--- src/rtl/sc_bkg_pkg.sv ---
// Shared definitions for the background-row scroller family: level indices,
// scroll directions, FSM encoding and the default 8-bit pattern table.
package sc_bkg_pkg;

  localparam int unsigned IDX_START = 0;
  localparam int unsigned IDX_T1    = 1;
  localparam int unsigned IDX_L1    = 2;
  localparam int unsigned IDX_T2    = 3;
  localparam int unsigned IDX_L2    = 4;
  localparam int unsigned IDX_T3    = 5;
  localparam int unsigned IDX_L3    = 6;
  localparam int unsigned IDX_T4    = 7;
  localparam int unsigned IDX_L4    = 8;
  localparam int unsigned IDX_WIN   = 9;
  localparam int unsigned NUM_PATTERNS = 10;

  localparam logic [1:0] DIR_LEFT  = 2'b01;
  localparam logic [1:0] DIR_RIGHT = 2'b10;

  typedef enum logic {
    ST_IDLE = 1'b0,
    ST_RUN  = 1'b1
  } state_e;

  // Entry i occupies bits [i*8 +: 8]; START sits in the low byte.
  localparam logic [79:0] PATTERN_TABLE_DEFAULT = {
    8'hAA,  // WIN
    8'h5A,  // L4
    8'hFF,  // T4
    8'h66,  // L3
    8'hE7,  // T3
    8'h3C,  // L2
    8'hC3,  // T2
    8'h18,  // L1
    8'h81,  // T1
    8'h24   // START
  };

endpackage

--- src/rtl/sc_bkg_tick_div.sv ---
// Programmable period divider: counts while enabled, pulses tc_o when the
// count equals period_i, then restarts from zero. Holds its count when disabled.
module sc_bkg_tick_div #(
  parameter int unsigned SPEED_W = 8
) (
  input  logic               clk_i,
  input  logic               rst_i,
  input  logic               clr_i,
  input  logic               en_i,
  input  logic [SPEED_W-1:0] period_i,
  output logic               tc_o
);

  logic [SPEED_W-1:0] cnt_q;
  logic [SPEED_W-1:0] cnt_d;

  assign tc_o = (cnt_q == period_i);

  // A period lowered below the current count lets the counter wrap through 2^SPEED_W.
  always_comb begin
    cnt_d = cnt_q;
    if (clr_i) begin
      cnt_d = '0;
    end else if (en_i) begin
      cnt_d = tc_o ? '0 : cnt_q + 1'b1;
    end
  end

  always_ff @(posedge clk_i or posedge rst_i) begin
    if (rst_i) begin
      cnt_q <= '0;
    end else begin
      cnt_q <= cnt_d;
    end
  end

endmodule

--- src/rtl/sc_bkg_row_scroller.sv ---
// One playfield background row: level-pattern loads plus autonomous scrolling.
// Define SC_BKG_ROW_BOUNCE_EN for reflecting shifts instead of rotation.
module sc_bkg_row_scroller
  import sc_bkg_pkg::*;
#(
  parameter int unsigned                 DATAWIDTH     = 8,
  parameter int unsigned                 LEVEL_W       = 4,
  parameter int unsigned                 SPEED_W       = 8,
  parameter logic [DATAWIDTH-1:0]        CLEAR_PATTERN = '0,
  parameter logic [10*DATAWIDTH-1:0]     PATTERN_TABLE = PATTERN_TABLE_DEFAULT
) (
  input  logic                 SC_LastRegBACKGTYPE_CLOCK_50,
  input  logic                 SC_LastRegBACKGTYPE_RESET_InHigh,
  input  logic                 clear_InLow,
  input  logic                 load_InLow,
  input  logic                 loadfinal_InLow,
  input  logic                 run_In,
  input  logic [1:0]           dir_In,
  input  logic [SPEED_W-1:0]   speed_InBUS,
  input  logic [LEVEL_W-1:0]   level_InBUS,
  input  logic [DATAWIDTH-1:0] lastpoint_InBUS,
  output logic [DATAWIDTH-1:0] data_OutBUS,
  output logic                 shift_pulse_Out,
  output logic                 busy_Out
);

  state_e               state_q;
  logic [DATAWIDTH-1:0] row_q;
  logic [DATAWIDTH-1:0] row_d;
  logic                 pulse_q;
  logic                 busy_q;
  logic                 moved;
  logic                 load_any;
  logic                 tick_en;
  logic                 tc;
  logic                 scroll;
  logic [DATAWIDTH-1:0] pattern;
  logic [31:0]          level_idx;

`ifdef SC_BKG_ROW_BOUNCE_EN
  logic [1:0]           dir_q;
  logic [1:0]           dir_d;
`endif

  assign level_idx = 32'(level_InBUS);

  always_comb begin
    pattern = '0;
    for (int unsigned i = 0; i < NUM_PATTERNS; i++) begin
      if (level_idx == i) begin
        pattern = PATTERN_TABLE[i*DATAWIDTH +: DATAWIDTH];
      end
    end
  end

  assign load_any = ~clear_InLow | ~load_InLow | ~loadfinal_InLow;
  // Counting pauses as soon as run_In drops so re-entry resumes on the same phase.
  assign tick_en  = (state_q == ST_RUN) & run_In & ~load_any;
  assign scroll   = tick_en & tc;

  sc_bkg_tick_div #(
    .SPEED_W (SPEED_W)
  ) u_tick_div (
    .clk_i    (SC_LastRegBACKGTYPE_CLOCK_50),
    .rst_i    (SC_LastRegBACKGTYPE_RESET_InHigh),
    .clr_i    (load_any),
    .en_i     (tick_en),
    .period_i (speed_InBUS),
    .tc_o     (tc)
  );

  always_comb begin
    row_d = row_q;
    moved = 1'b0;
`ifdef SC_BKG_ROW_BOUNCE_EN
    dir_d = load_any ? dir_In : dir_q;
`endif
    if (!clear_InLow) begin
      row_d = CLEAR_PATTERN;
    end else if (!load_InLow) begin
      row_d = pattern;
    end else if (!loadfinal_InLow) begin
      row_d = pattern | lastpoint_InBUS;
    end else if (scroll) begin
`ifdef SC_BKG_ROW_BOUNCE_EN
      // Hitting an edge costs one scroll slot: the row stays and only the direction flips.
      if (dir_q == DIR_LEFT) begin
        if (row_q[DATAWIDTH-1]) begin
          dir_d = DIR_RIGHT;
        end else begin
          row_d = {row_q[DATAWIDTH-2:0], 1'b0};
          moved = 1'b1;
        end
      end else if (dir_q == DIR_RIGHT) begin
        if (row_q[0]) begin
          dir_d = DIR_LEFT;
        end else begin
          row_d = {1'b0, row_q[DATAWIDTH-1:1]};
          moved = 1'b1;
        end
      end
`else
      if (dir_In == DIR_LEFT) begin
        row_d = {row_q[DATAWIDTH-2:0], row_q[DATAWIDTH-1]};
        moved = 1'b1;
      end else if (dir_In == DIR_RIGHT) begin
        row_d = {row_q[0], row_q[DATAWIDTH-1:1]};
        moved = 1'b1;
      end
`endif
    end
  end

  always_ff @(posedge SC_LastRegBACKGTYPE_CLOCK_50 or posedge SC_LastRegBACKGTYPE_RESET_InHigh) begin
    if (SC_LastRegBACKGTYPE_RESET_InHigh) begin
      state_q <= ST_IDLE;
      row_q   <= '0;
      pulse_q <= 1'b0;
      busy_q  <= 1'b0;
`ifdef SC_BKG_ROW_BOUNCE_EN
      dir_q   <= DIR_LEFT;
`endif
    end else begin
      row_q   <= row_d;
      pulse_q <= moved;
`ifdef SC_BKG_ROW_BOUNCE_EN
      dir_q   <= dir_d;
`endif
      case (state_q)
        ST_IDLE: begin
          if (run_In) begin
            state_q <= ST_RUN;
            busy_q  <= 1'b1;
          end
        end
        ST_RUN: begin
          if (!run_In) begin
            state_q <= ST_IDLE;
            busy_q  <= 1'b0;
          end
        end
        default: begin
          state_q <= ST_IDLE;
          busy_q  <= 1'b0;
        end
      endcase
    end
  end

  assign data_OutBUS     = row_q;
  assign shift_pulse_Out = pulse_q;
  assign busy_Out        = busy_q;

endmodule

--- config.mk ---
export PLATFORM = ihp-sg13g2
export DESIGN_NAME = sc_bkg_row_scroller
export DESIGN_NICKNAME = d
export VERILOG_FILES = /design/src/rtl/sc_bkg_pkg.sv /design/src/rtl/sc_bkg_tick_div.sv /design/src/rtl/sc_bkg_row_scroller.sv
export SDC_FILE = /design/constraint.sdc
export NUM_CORES = 1
export LEC_CHECK = 0
export ABC_AREA = 1
export CAP_MARGIN = 20
export CORE_UTILIZATION = 40
export CTS_BUF_LIST = sg13g2_buf_2 sg13g2_buf_4 sg13g2_buf_8
export CTS_CLUSTER_SIZE = 7
export DETAILED_ROUTE_END_ITERATION = 7
export DONT_BUFFER_PORTS = 1
export PLACE_DENSITY_LB_ADDON = 0.08
export SLEW_MARGIN = 0
export SYNTH_ARGS = -nofsm -noshare
export SYNTH_HDL_FRONTEND = slang
export SYNTH_SLANG_ARGS = --single-unit
--- constraint.sdc ---
create_clock -name SC_LastRegBACKGTYPE_CLOCK_50 -period 2.1 [get_ports SC_LastRegBACKGTYPE_CLOCK_50]
set_input_delay 0.21 -clock SC_LastRegBACKGTYPE_CLOCK_50 [delete_from_list [all_inputs] [get_ports SC_LastRegBACKGTYPE_CLOCK_50]]
set_output_delay 0.21 -clock SC_LastRegBACKGTYPE_CLOCK_50 [all_outputs]
set_load 0.005 [all_outputs]
Word level (Yosys, flattened, before mapping)

Cells that the tools add are included.

Output and inout bits: 10
Input bits: 28
Bits in registers: 19
Word-level logic and storage cells: 66

Add/subtract/negate cells: 1
Equal/unequal tests: 16
Bitwise operators: 11
Mux-type cells: 29
Reductions and logical operators: 4

Operators with widths:

| operator            | count |
|---|---|
| $mux 8              | 18 |
| $logic_not 32->1    | 1 |
| $eq 4x3->1 const B  | 4 |
| $mux 1              | 9 |
| $add 8x1->8 const B | 1 |
| $eq 4x2->1 const B  | 2 |
| $eq 4x4->1 const B  | 2 |
| $eq 8x8->1          | 1 |
| $or 8x8->8          | 1 |
| $mux 6              | 1 |
| $ne 5x3->1 const B  | 1 |
| $not 1->1           | 5 |
| $eq 4x1->1 const B  | 1 |
| $ne 2x2->1 const B  | 2 |
| $ne 4x3->1 const B  | 1 |
| $reduce_and 2->1    | 2 |
| $and 1x1->1         | 3 |
| $eq 2x1->1 const B  | 1 |
| $eq 2x2->1 const B  | 1 |
| $or 1x1->1          | 2 |
| $pmux 1 s2          | 1 |
| $reduce_bool 2->1   | 1 |

Longest topological paths before layout

Gate-level depths: netlist of the first run.

Depth in word-level cells: 15
Mapped depth: 9
Depth with buffers taken out: 9

Modules after synthesis

A second synthesis of the first run with hierarchy kept.

Cell total of the unflattened synthesis: 196
Area total of the unflattened synthesis: 2422.2 µm²

By module, submodules not included:

| module              | cells each | area an instance (µm²) | seq. area each (µm²) | instances |
|---|---|---|---|---|
| sc_bkg_row_scroller | 137        | 1549.5                 | 538.9                | 1 |
| sc_bkg_tick_div     | 59         | 872.7                  | 391.9                | 1 |

Worst setup path before layout of the first run

OpenSTA, ideal clock, no wires.

Path type: in2reg
Start: input port load_InLow
End: register u_tick_div.cnt_q[5]
Data arrival time: 793 ps
Required time: 1980 ps
Slack: 1187 ps
Buffers on the path: 1
Stages on the path: 7
Cell sequence: buf_8 -> nand2_2 -> nor2_2 -> nand2_2 -> nand3_1 -> xor2_1 -> nor2_1

Cells in the longest elaborated chain, start to end: 6
Elaborated cells between the ends (all ways): 7

Ends and longest elaborated chain:

| element                            | line                      | RTL |
|---|---|---|
| start: declaration                 | sc_bkg_row_scroller.sv:15 | `input logic load_InLow,` |
| $not 1->1 *                        | sc_bkg_row_scroller.sv:56 | `assign load_any = ~clear_InLow \| ~load_InLow \| ~loadfinal_InLow;` |
| $or 1x1->1 * (2 in a row)          | sc_bkg_row_scroller.sv:56 |  |
| $not 1->1                          | sc_bkg_row_scroller.sv:58 | `assign tick_en = (state_q == ST_RUN) & run_In & ~load_any;` |
| $and 1x1->1                        | sc_bkg_row_scroller.sv:58 |  |
| $reduce_bool 2->1 (no source line) | -                         |  |
| end signal: assignment             | sc_bkg_tick_div.sv:33     | `cnt_q <= cnt_d;` |
| end: declaration                   | sc_bkg_tick_div.sv:14     | `logic [SPEED_W-1:0] cnt_q;` |

Every way passes the cells marked *; elsewhere a longest branch is shown, timed or not.
A chain may end at the register's enable or synchronous reset.

Worst setup path after layout of the first run

Start: register u_tick_div.cnt_q[0]
End: register row_q[3] (netlist: data_OutBUS[3])

Cells in the longest elaborated chain, start to end: 4

Ends and longest elaborated chain:

| element                           | line                       | RTL |
|---|---|---|
| $eq 8x8->1                        | sc_bkg_tick_div.sv:17      | `assign tc_o = (cnt_q == period_i);` |
| $and 1x1->1                       | sc_bkg_row_scroller.sv:59  | `assign scroll = tick_en & tc;` |
| $ne 4x3->1 (no source line)       | -                          |  |
| $reduce_and 2->1 (no source line) | -                          |  |
| end signal: assignment            | sc_bkg_row_scroller.sv:124 | `row_q <= row_d;` |
| end: declaration                  | sc_bkg_row_scroller.sv:28  | `logic [DATAWIDTH-1:0] row_q;` |

No other way between the ends.

==> summary.txt, run 1 <==
status: complete, no violations
Mapped Avg Cell Area: 12.62 sq um
wire length on Metal3: 2.257 mm
Tot GR Track Use: 0.05350
# setup viols final: 0
Startpoint Class: flop
Hold Crit Class: input pin to flop
syn nets: 222
CTS-repair resized insts: 0
Fill cells: 388
Total Die Area: 12820 sq um
power per cell area: 305.7 nW/um^2
Tightest Pin Transition: 255.3 ps
area grow syn2layout: 2.150%
total number of vias: 1186
I/O Buffers: 0
Residual DRC: 0
RR Endpoint: data_OutBUS[3]
Finished Cell Area: 2500 sq um
grt ovf: 0
leading area contributor after synthesis: dfrbpq_1
global-route wire length before repair: 7.480 mm
Synth area leaders: dfrbpq_1 (38%), nand2_1 (14%), a21oi_1 (7.8%)
maximum VDD drop: 1888 uV
postcts setup bufs: 0
post-synth top area share: 0.3803
number of global-route vias before repair: 1244
Setup TNS Final: 0 ps
clock-pin slew on the worst setup and hold paths: 50 ps
Initial Util: 0.4164
Worst EP required: 2170 ps
final hold violations: 0
crit end category: flop
DR WL/cell: 23.37 um
most frequent cell after synthesis: nand2_1
final setup skew: 9.013 ps
Setup Crit Path Kind: flop to flop
clk buf depth: 2
worst-case reg-to-reg path depth: 8
register bit total from synthesis: 19
Site Rows: 20
antenna viol nets, final: 0
Skew-Pair Late Insertion Delay: 190 ps
chip width: 113.2 um
Post-Syn Instances: 194
GPL Wtd Cong: 0.4965
mean number of vias per cell: 5.871
Arrival @ worst endpoint: 1320 ps
Leak: 216.1 nW
RSZ-0062 raised after global routing: false
Hold Crit Start: run_In
WHS Path Cells: 0
Post-synth top flop: dfrbpq_1
TritonCTS Buffers: 5
WHS: 53.70 ps
largest net degree at the start of global routing: 9
YS warnings: 1
Metal2 Wirelength: 2.445 mm
core area: 5879 sq um
sequential-to-total area share from yosys stat: 0.3803
flop-to-flop setup slack: 840 ps
ant diodes: 0
Worst Hold End: state_q
Root Buffer: buf_4
# Taps: 0
r2r startpoint: u_tick_div.cnt_q[0]
post-layout util: 0.4253
slew margin rel.: 0.8982
MaxCap Viol Count: 0
HPWL Detailed: 3.870 mm
placed cell areas: 2422 sq um
initial antenna violation count: 0
I/O pin count: 38
Clock H-tree levels: 2
share of cells above drive strength 1: 0.06931
pins over their fanout limit: 0
Final Max Slew Viols: 0
crit-path max FO: 8
Pre-Repair DR Iteration Count: 4
synthesized cell area: 2448 sq um
Fmax: 0.7938 GHz
Tmin final: 1260 ps
die span in y: 113.2 um
Final Net Count: 231
CTS Hold Bufs: 0
synth cell count leaders: nand2_1 (47), a21oi_1 (21), dfrbpq_1 (19), inv_1 (19), nand3_1 (16)
WL final: 4.721 mm
CTS tree: done
Yosys cell types: 21
Final period util: 0.5999
Starting DRT DRC Count: 55
DR WL Metal4: 19 um
Sinks on Clock Net: 19
-- area by class of cell --
class | instances | area, sq um | share of cell area
clock inverter | 1 | 5.443 | 0.002177
clock buffer | 5 | 72.58 | 0.02903
timing repair buffer | 6 | 43.55 | 0.01742
inverter | 21 | 117.9 | 0.04717
multi-input combinational | 150 | 1330 | 0.5319
sequential | 19 | 930.8 | 0.3723
-- placed cells by master (no fill, tap or decap) --
master	instances
nor3_1	9
nand2b_1	7
dfrbpq_1	19
nand2_2	3
xor2_1	2
a21oi_2	1
buf_1	6
inv_2	2
buf_4	5
nand2_1	47
a21oi_1	21
nor2_2	3
a21o_1	1
nand4_1	1
xnor2_1	9
nor2b_1	7
inv_1	20
o21ai_1	8
nor2_1	15
nand3_1	16
-- logic make-up (layout without fill, tap and decap cells) --
logic type             count (synthesis)  in the layout  share of synthesized area
AND/OR/NAND/NOR                      108            108                     0.3595
AO/OA/AOI/OAI                         31             31                     0.1186
flip-flops                            19             19                     0.3803
buffers and inverters                 25             33                    0.07635
XOR/XNOR                              11             11                    0.06523
-- how the worst max path moves through the flow --
stage | slack (ps) | startpoint | endpoint
2_1_floorplan | 1190 | load_InLow | u_tick_div.cnt_q[5]
3_3_place_gp | 900 | u_tick_div.cnt_q[0] | data_OutBUS[7]
3_5_place_dp | 880 | u_tick_div.cnt_q[0] | data_OutBUS[3]
4_1_cts | 830 | u_tick_div.cnt_q[0] | data_OutBUS[3]
5_1_grt | 730 | u_tick_div.cnt_q[0] | data_OutBUS[6]
6_report | 840 | u_tick_div.cnt_q[0] | data_OutBUS[3]
-- sequential cells by signal (all words and copies together) (netlist names) --
| name | count |
|---|---|
| shift_pulse_Out | 1 |
| data_OutBUS | 8 |
| u_tick_div.cnt_q | 8 |
| state_q | 1 |
| busy_Out | 1 |
-- where the power goes --
| group | internal (mW) | switching [mW] |
|---|---|---|
| registers | 0.509 | 0.0145 |
| logic | 0.0277 | 0.0441 |
| clock network | 0.0888 | 0.0800 |
-- critical path, cell delays in order (launching register included) --
cell and delay [ps]:
dfrbpq_1 250, xnor2_1 120, nand2_1 60, nor2_1 110
nand3_1 220, buf_1 170, nand2_2 90, nand2_1 80
nand2_1 40
-- per-stage QoR --
| stage | power [mW] | worst slack (ps) | cells |
|---|---|---|---|
| after floorplan | 0.5838 | 1187 | 194 |
| after global placement | 0.6007 | 900.3 | 196 |
| after detailed placement | 0.6006 | 877.0 | 196 |
| after CTS | 0.7708 | 831.5 | 202 |
| after global routing | 0.7978 | 730.4 | 202 |
| final | 0.7644 | 840.2 | 202 |
-- routing by layer --
layer   share of wire  global-route usage
Metal3           0.48             0.09344
Metal5              0                   0
Metal2           0.52              0.1238
Metal4         0.0040                   0
Note: power is estimated with default switching activity, not from simulation.
==> inputs of run 2 (changes only) <==
Clock period 2.1 ns to 1.19 ns, I/O delays scaled along.
==> summary.txt, run 2 (synthesis gave the netlist of run 1 again) <==
WHS Path Cells: 2
Total Die Area: 12820 sq um
crit end category: flop
crit-path max FO: 5
pre-CTS WS: 107.3 ps
most common cell after layout, fill and taps aside: nand2_1
MaxCap Viol Count: 0
initial antenna violation count: 0
antenna viol nets, final: 0
Tot GR Track Use: 0.05612
core area: 5879 sq um
chip width: 113.2 um
cell breakdown of the critical path: xnor2_1, nand2_1, nor2_2, nand3_1, buf_1, nand3_1, nand2_1
I/O Buffers: 0
WP depth: 7
Startpoint Class: flop
total number of vias: 1212
Residual DRC: 0
CTS tree: done
Hold Crit Class: input pin to flop
Arrival @ worst endpoint: 1130 ps
Final Net Count: 233
Finished Cell Area: 2533 sq um
CP delay by family, top: simple AND/OR/NAND/NOR gates
routing usage on Metal3: 0.09630
Tmin final: 1066 ps
Final Max Slew Viols: 0
power per cell area: 534.9 nW/um^2
Site Rows: 20
Final period util: 0.8957
overall power: 1.355 mW
Sinks on Clock Net: 19
Leak: 214.9 nW
placed cell areas: 2431 sq um
WP buf/inv: 1
fin worst setup slack: 124.1 ps
Setup TNS Final: 0 ps
final hold violations: 0
busiest grt layer: Metal2
GPL Wtd Cong: 0.4947
Clock H-tree levels: 2
HPWL Detailed: 4.048 mm
Initial Util: 0.4164
share of cells above drive strength 1: 0.08824
number of global-route vias before repair: 1282
Skew-Pair Late Insertion Delay: 190 ps
clk buf depth: 2
pins over their fanout limit: 0
status: complete, no violations
Fmax: 0.9381 GHz
DR WL/cell: 23.76 um
Starting DRT DRC Count: 61
WL final: 4.848 mm
area grow syn2layout: 3.484%
I/O pin count: 38
Pre-Repair DR Iteration Count: 4
largest net degree at the start of global routing: 9
clock-pin slew on the worst setup and hold paths: 40 ps
commonest cells after routing, fill and taps aside: nand2_1 (47), a21oi_1 (21), inv_1 (20)
Root Buffer: buf_4
worst-case reg-to-reg path depth: 7
Worst EP required: 1260 ps
Worst path max stage delay: 230 ps
TritonCTS Buffers: 5
die span in y: 113.2 um
Setup Crit Path Kind: flop to flop
post-layout util: 0.4309
Metal2 Usage GRT: 0.1306
maximum VDD drop: 3782 uV
Metal4 usage: 0.001514
slew margin rel.: 0.8940
ant diodes: 0
RSZ-0062 raised after global routing: false
grt ovf: 0
mean number of vias per cell: 5.941
# Taps: 0
final setup skew: 4.841 ps
# setup viols final: 0
global-route wire length before repair: 7.884 mm
slowest CP cell: dfrbpq_1
Tightest Pin Transition: 265.8 ps
-- run 2: cell types whose count changed in the layout (fill, tap and decap cells not counted) --
cell | previous run | this run
dlygate4sd3_1 | 0 | 1
nor2_2 | 3 | 4
nor2_1 | 15 | 14
buf_2 | 0 | 1
dfrbpq_2 | 0 | 2
dfrbpq_1 | 19 | 17
-- run 2: worst paths after layout --
check,slack [ps],to,from
min in group asynchronous,250,u_tick_div.cnt_q[0],SC_LastRegBACKGTYPE_RESET_InHigh
max in group asynchronous,730,data_OutBUS[4],SC_LastRegBACKGTYPE_RESET_InHigh
hold / removal,40,busy_Out,run_In
setup reg to reg,120,data_OutBUS[5],u_tick_div.cnt_q[5]
setup / recovery,120,data_OutBUS[5],u_tick_div.cnt_q[5]
hold reg to reg,270,busy_Out,state_q
-- run 2: metal layers --
layer | part of all wire | wire length [um] | vias to the layer above
Metal4 | 0.014 | 69 | 0
Metal3 | 0.48 | 2303 | 20
Metal2 | 0.51 | 2475 | 539
Metal1 | - | - | 653
Metal5 | 0 | 0 | -
-- run 2: cell type report --
type | count | area, sq um
clock buffer | 5 | 72.58
clock inverter | 1 | 5.443
fill | 378 | 3346
inverter | 21 | 117.9
multi-input combinational | 150 | 1334
sequential | 19 | 934.4
timing repair buffer | 8 | 68.95
-- run 2: power breakdown --
| group | internal [mW] | total (mW) | switching, mW |
|---|---|---|---|
| clock | 0.157 | 0.299 | 0.142 |
| sequential | 0.899 | 0.925 | 0.0255 |
| combinational | 0.0511 | 0.131 | 0.0796 |
-- run 2: worst reg2reg max path, stage delays in order, from the launching register on --
cell and delay, ps:
dfrbpq_1 230, xnor2_1 120, nand2_1 100, nor2_2 90
nand3_1 150, buf_1 150, nand3_1 50, nand2_1 60
-- run 2: metrics by stage --
| stage | instances | hold slack [ps] |
|---|---|---|
| 5_1_grt | 204 | 32.68 |
| 2_1_floorplan | 194 | 151.2 |
| 4_1_cts | 204 | 34.07 |
| 6_report | 204 | 38.84 |
| 3_3_place_gp | 197 | 151.9 |
| 3_5_place_dp | 197 | 152.0 |
-- run 2: repair_timing --
action,4_1_cts,5_1_grt
setup buffers,0,0
endpoints found under the hold margin,1,0
hold buffers,1,0
resized for setup,0,3
setup endpoints to repair,0,9
==> inputs of run 3 (changes only) <==
Clock period 1.19 ns to 1.1 ns, I/O delays scaled along.
==> summary.txt, run 3 (synthesis gave the netlist of run 1 again) <==
status: complete, no violations
register area: 941.7 sq um
Skew-Pair Late Insertion Delay: 190 ps
worst-case reg-to-reg path depth: 7
Final Net Count: 236
Sinks on Clock Net: 19
MaxCap Viol Count: 0
crit-path max FO: 5
# Taps: 0
# setup viols final: 0
Hold Crit Class: input pin to flop
pre-CTS WS: 31.09 ps
Total Die Area: 12820 sq um
clock-pin slew on the worst setup and hold paths: 40 ps
GPL Wtd Cong: 0.4980
overall power: 1.460 mW
Worst EP required: 1170 ps
grt ovf: 0
core area: 5879 sq um
fin worst setup slack: 107.6 ps
most common cell after layout, fill and taps aside: nand2_1
crit end category: flop
Fmax: 1.008 GHz
Tot GR Track Use: 0.05587
I/O pin count: 38
Fill cells: 389
Tmin final: 992.4 ps
Arrival @ worst endpoint: 1060 ps
final hold violations: 0
number of global-route vias before repair: 1338
pins over their fanout limit: 0
Tightest Pin Transition: 236.6 ps
largest net degree at the start of global routing: 9
Leak: 212.0 nW
Multi-input gate area: 1334 sq um
global-route wire length before repair: 7.833 mm
WL final: 4.815 mm
Starting DRT DRC Count: 90
antenna viol nets, final: 0
Initial Util: 0.4164
DR WL Metal4: 64 um
CTS tree: done
slew margin rel.: 0.9056
commonest cells after routing, fill and taps aside: nand2_1 (47), a21oi_1 (21), inv_1 (20)
post-layout util: 0.4358
I/O Buffers: 0
ant diodes: 0
chip width: 113.2 um
Startpoint Class: flop
WHS Path Cells: 2
wire length on Metal3: 2.175 mm
Setup Crit Path Kind: flop to flop
Site Rows: 20
maximum VDD drop: 6100 uV
initial antenna violation count: 0
mean number of vias per cell: 5.894
Final Max Slew Viols: 0
TritonCTS Buffers: 5
die span in y: 113.2 um
WHS: 30.38 ps
final setup skew: 3.204 ps
share of cells above drive strength 1: 0.1063
Pre-Repair DR Iteration Count: 4
total number of vias: 1220
HPWL Detailed: 4.028 mm
RSZ-0062 raised after global routing: true
Final period util: 0.9022
Clock H-tree levels: 2
DR WL/cell: 23.26 um
Residual DRC: 0
clk buf depth: 2
power per cell area: 569.9 nW/um^2
Root Buffer: buf_4
Metal2 Wirelength: 2.575 mm
area grow syn2layout: 4.670%
run 3: changes by cell type in the layout (fill, tap and decap cells not counted), sizes merged:
cell | before | now
buf | 12 | 15
run 3: worst max-delay path, cell delays in order (launching register included):
cell and delay, ps:
dfrbpq_1 220, xnor2_1 110, nand2_1 80, nor2_2 70
nand3_1 150, buf_1 150, nand3_1 50, nand2_1 60
run 3: metal layers:
| layer | track usage | share of wire | up-vias |
|---|---|---|---|
| Metal1 | - | - | 661 |
| Metal2 | 0.1351 | 0.53 | 538 |
| Metal3 | 0.09315 | 0.45 | 21 |
| Metal4 | 0 | 0.013 | 0 |
| Metal5 | 0 | 0 | - |
run 3: report_power, final:
part,switching (mW),total (mW),internal (mW)
Combinational,0.0841,0.139,0.0553
Sequential,0.0268,1.00,0.974
Clock,0.150,0.320,0.170
run 3: path summary, 6_finish.rpt:
kind / start / end / slack, ps
hold reg to reg: state_q / busy_Out / 280
setup reg to reg: u_tick_div.cnt_q[1] / data_OutBUS[4] / 110
setup / recovery: u_tick_div.cnt_q[1] / data_OutBUS[4] / 110
hold / removal: run_In / busy_Out / 30
min in group asynchronous: SC_LastRegBACKGTYPE_RESET_InHigh / u_tick_div.cnt_q[4] / 220
max in group asynchronous: SC_LastRegBACKGTYPE_RESET_InHigh / shift_pulse_Out / 680
run 3: final cells by class:
cell class,count,share of cell area
sequential,19,0.3676
inverter,21,0.04603
timing repair buffer,11,0.03541
clock buffer,5,0.02833
multi-input combinational,150,0.5205
clock inverter,1,0.002125
run 3: timing repair:
action | 4_1_cts | 5_1_grt
gates resized for setup | 0 | 7
hold buffers | 1 | 0
setup endpoints to repair | 0 | 9
setup buffers | 0 | 1
hold endpoints to repair | 1 | 0
run 3: metrics by stage:
stage | std cells | cell area [sq um] | setup TNS, ps
floorplan | 194 | 2448 | 0
global placement | 199 | 2446 | 0
detailed placement | 199 | 2446 | 0
CTS | 206 | 2540 | 0
global route | 207 | 2562 | -25.08
finish | 207 | 2562 | 0
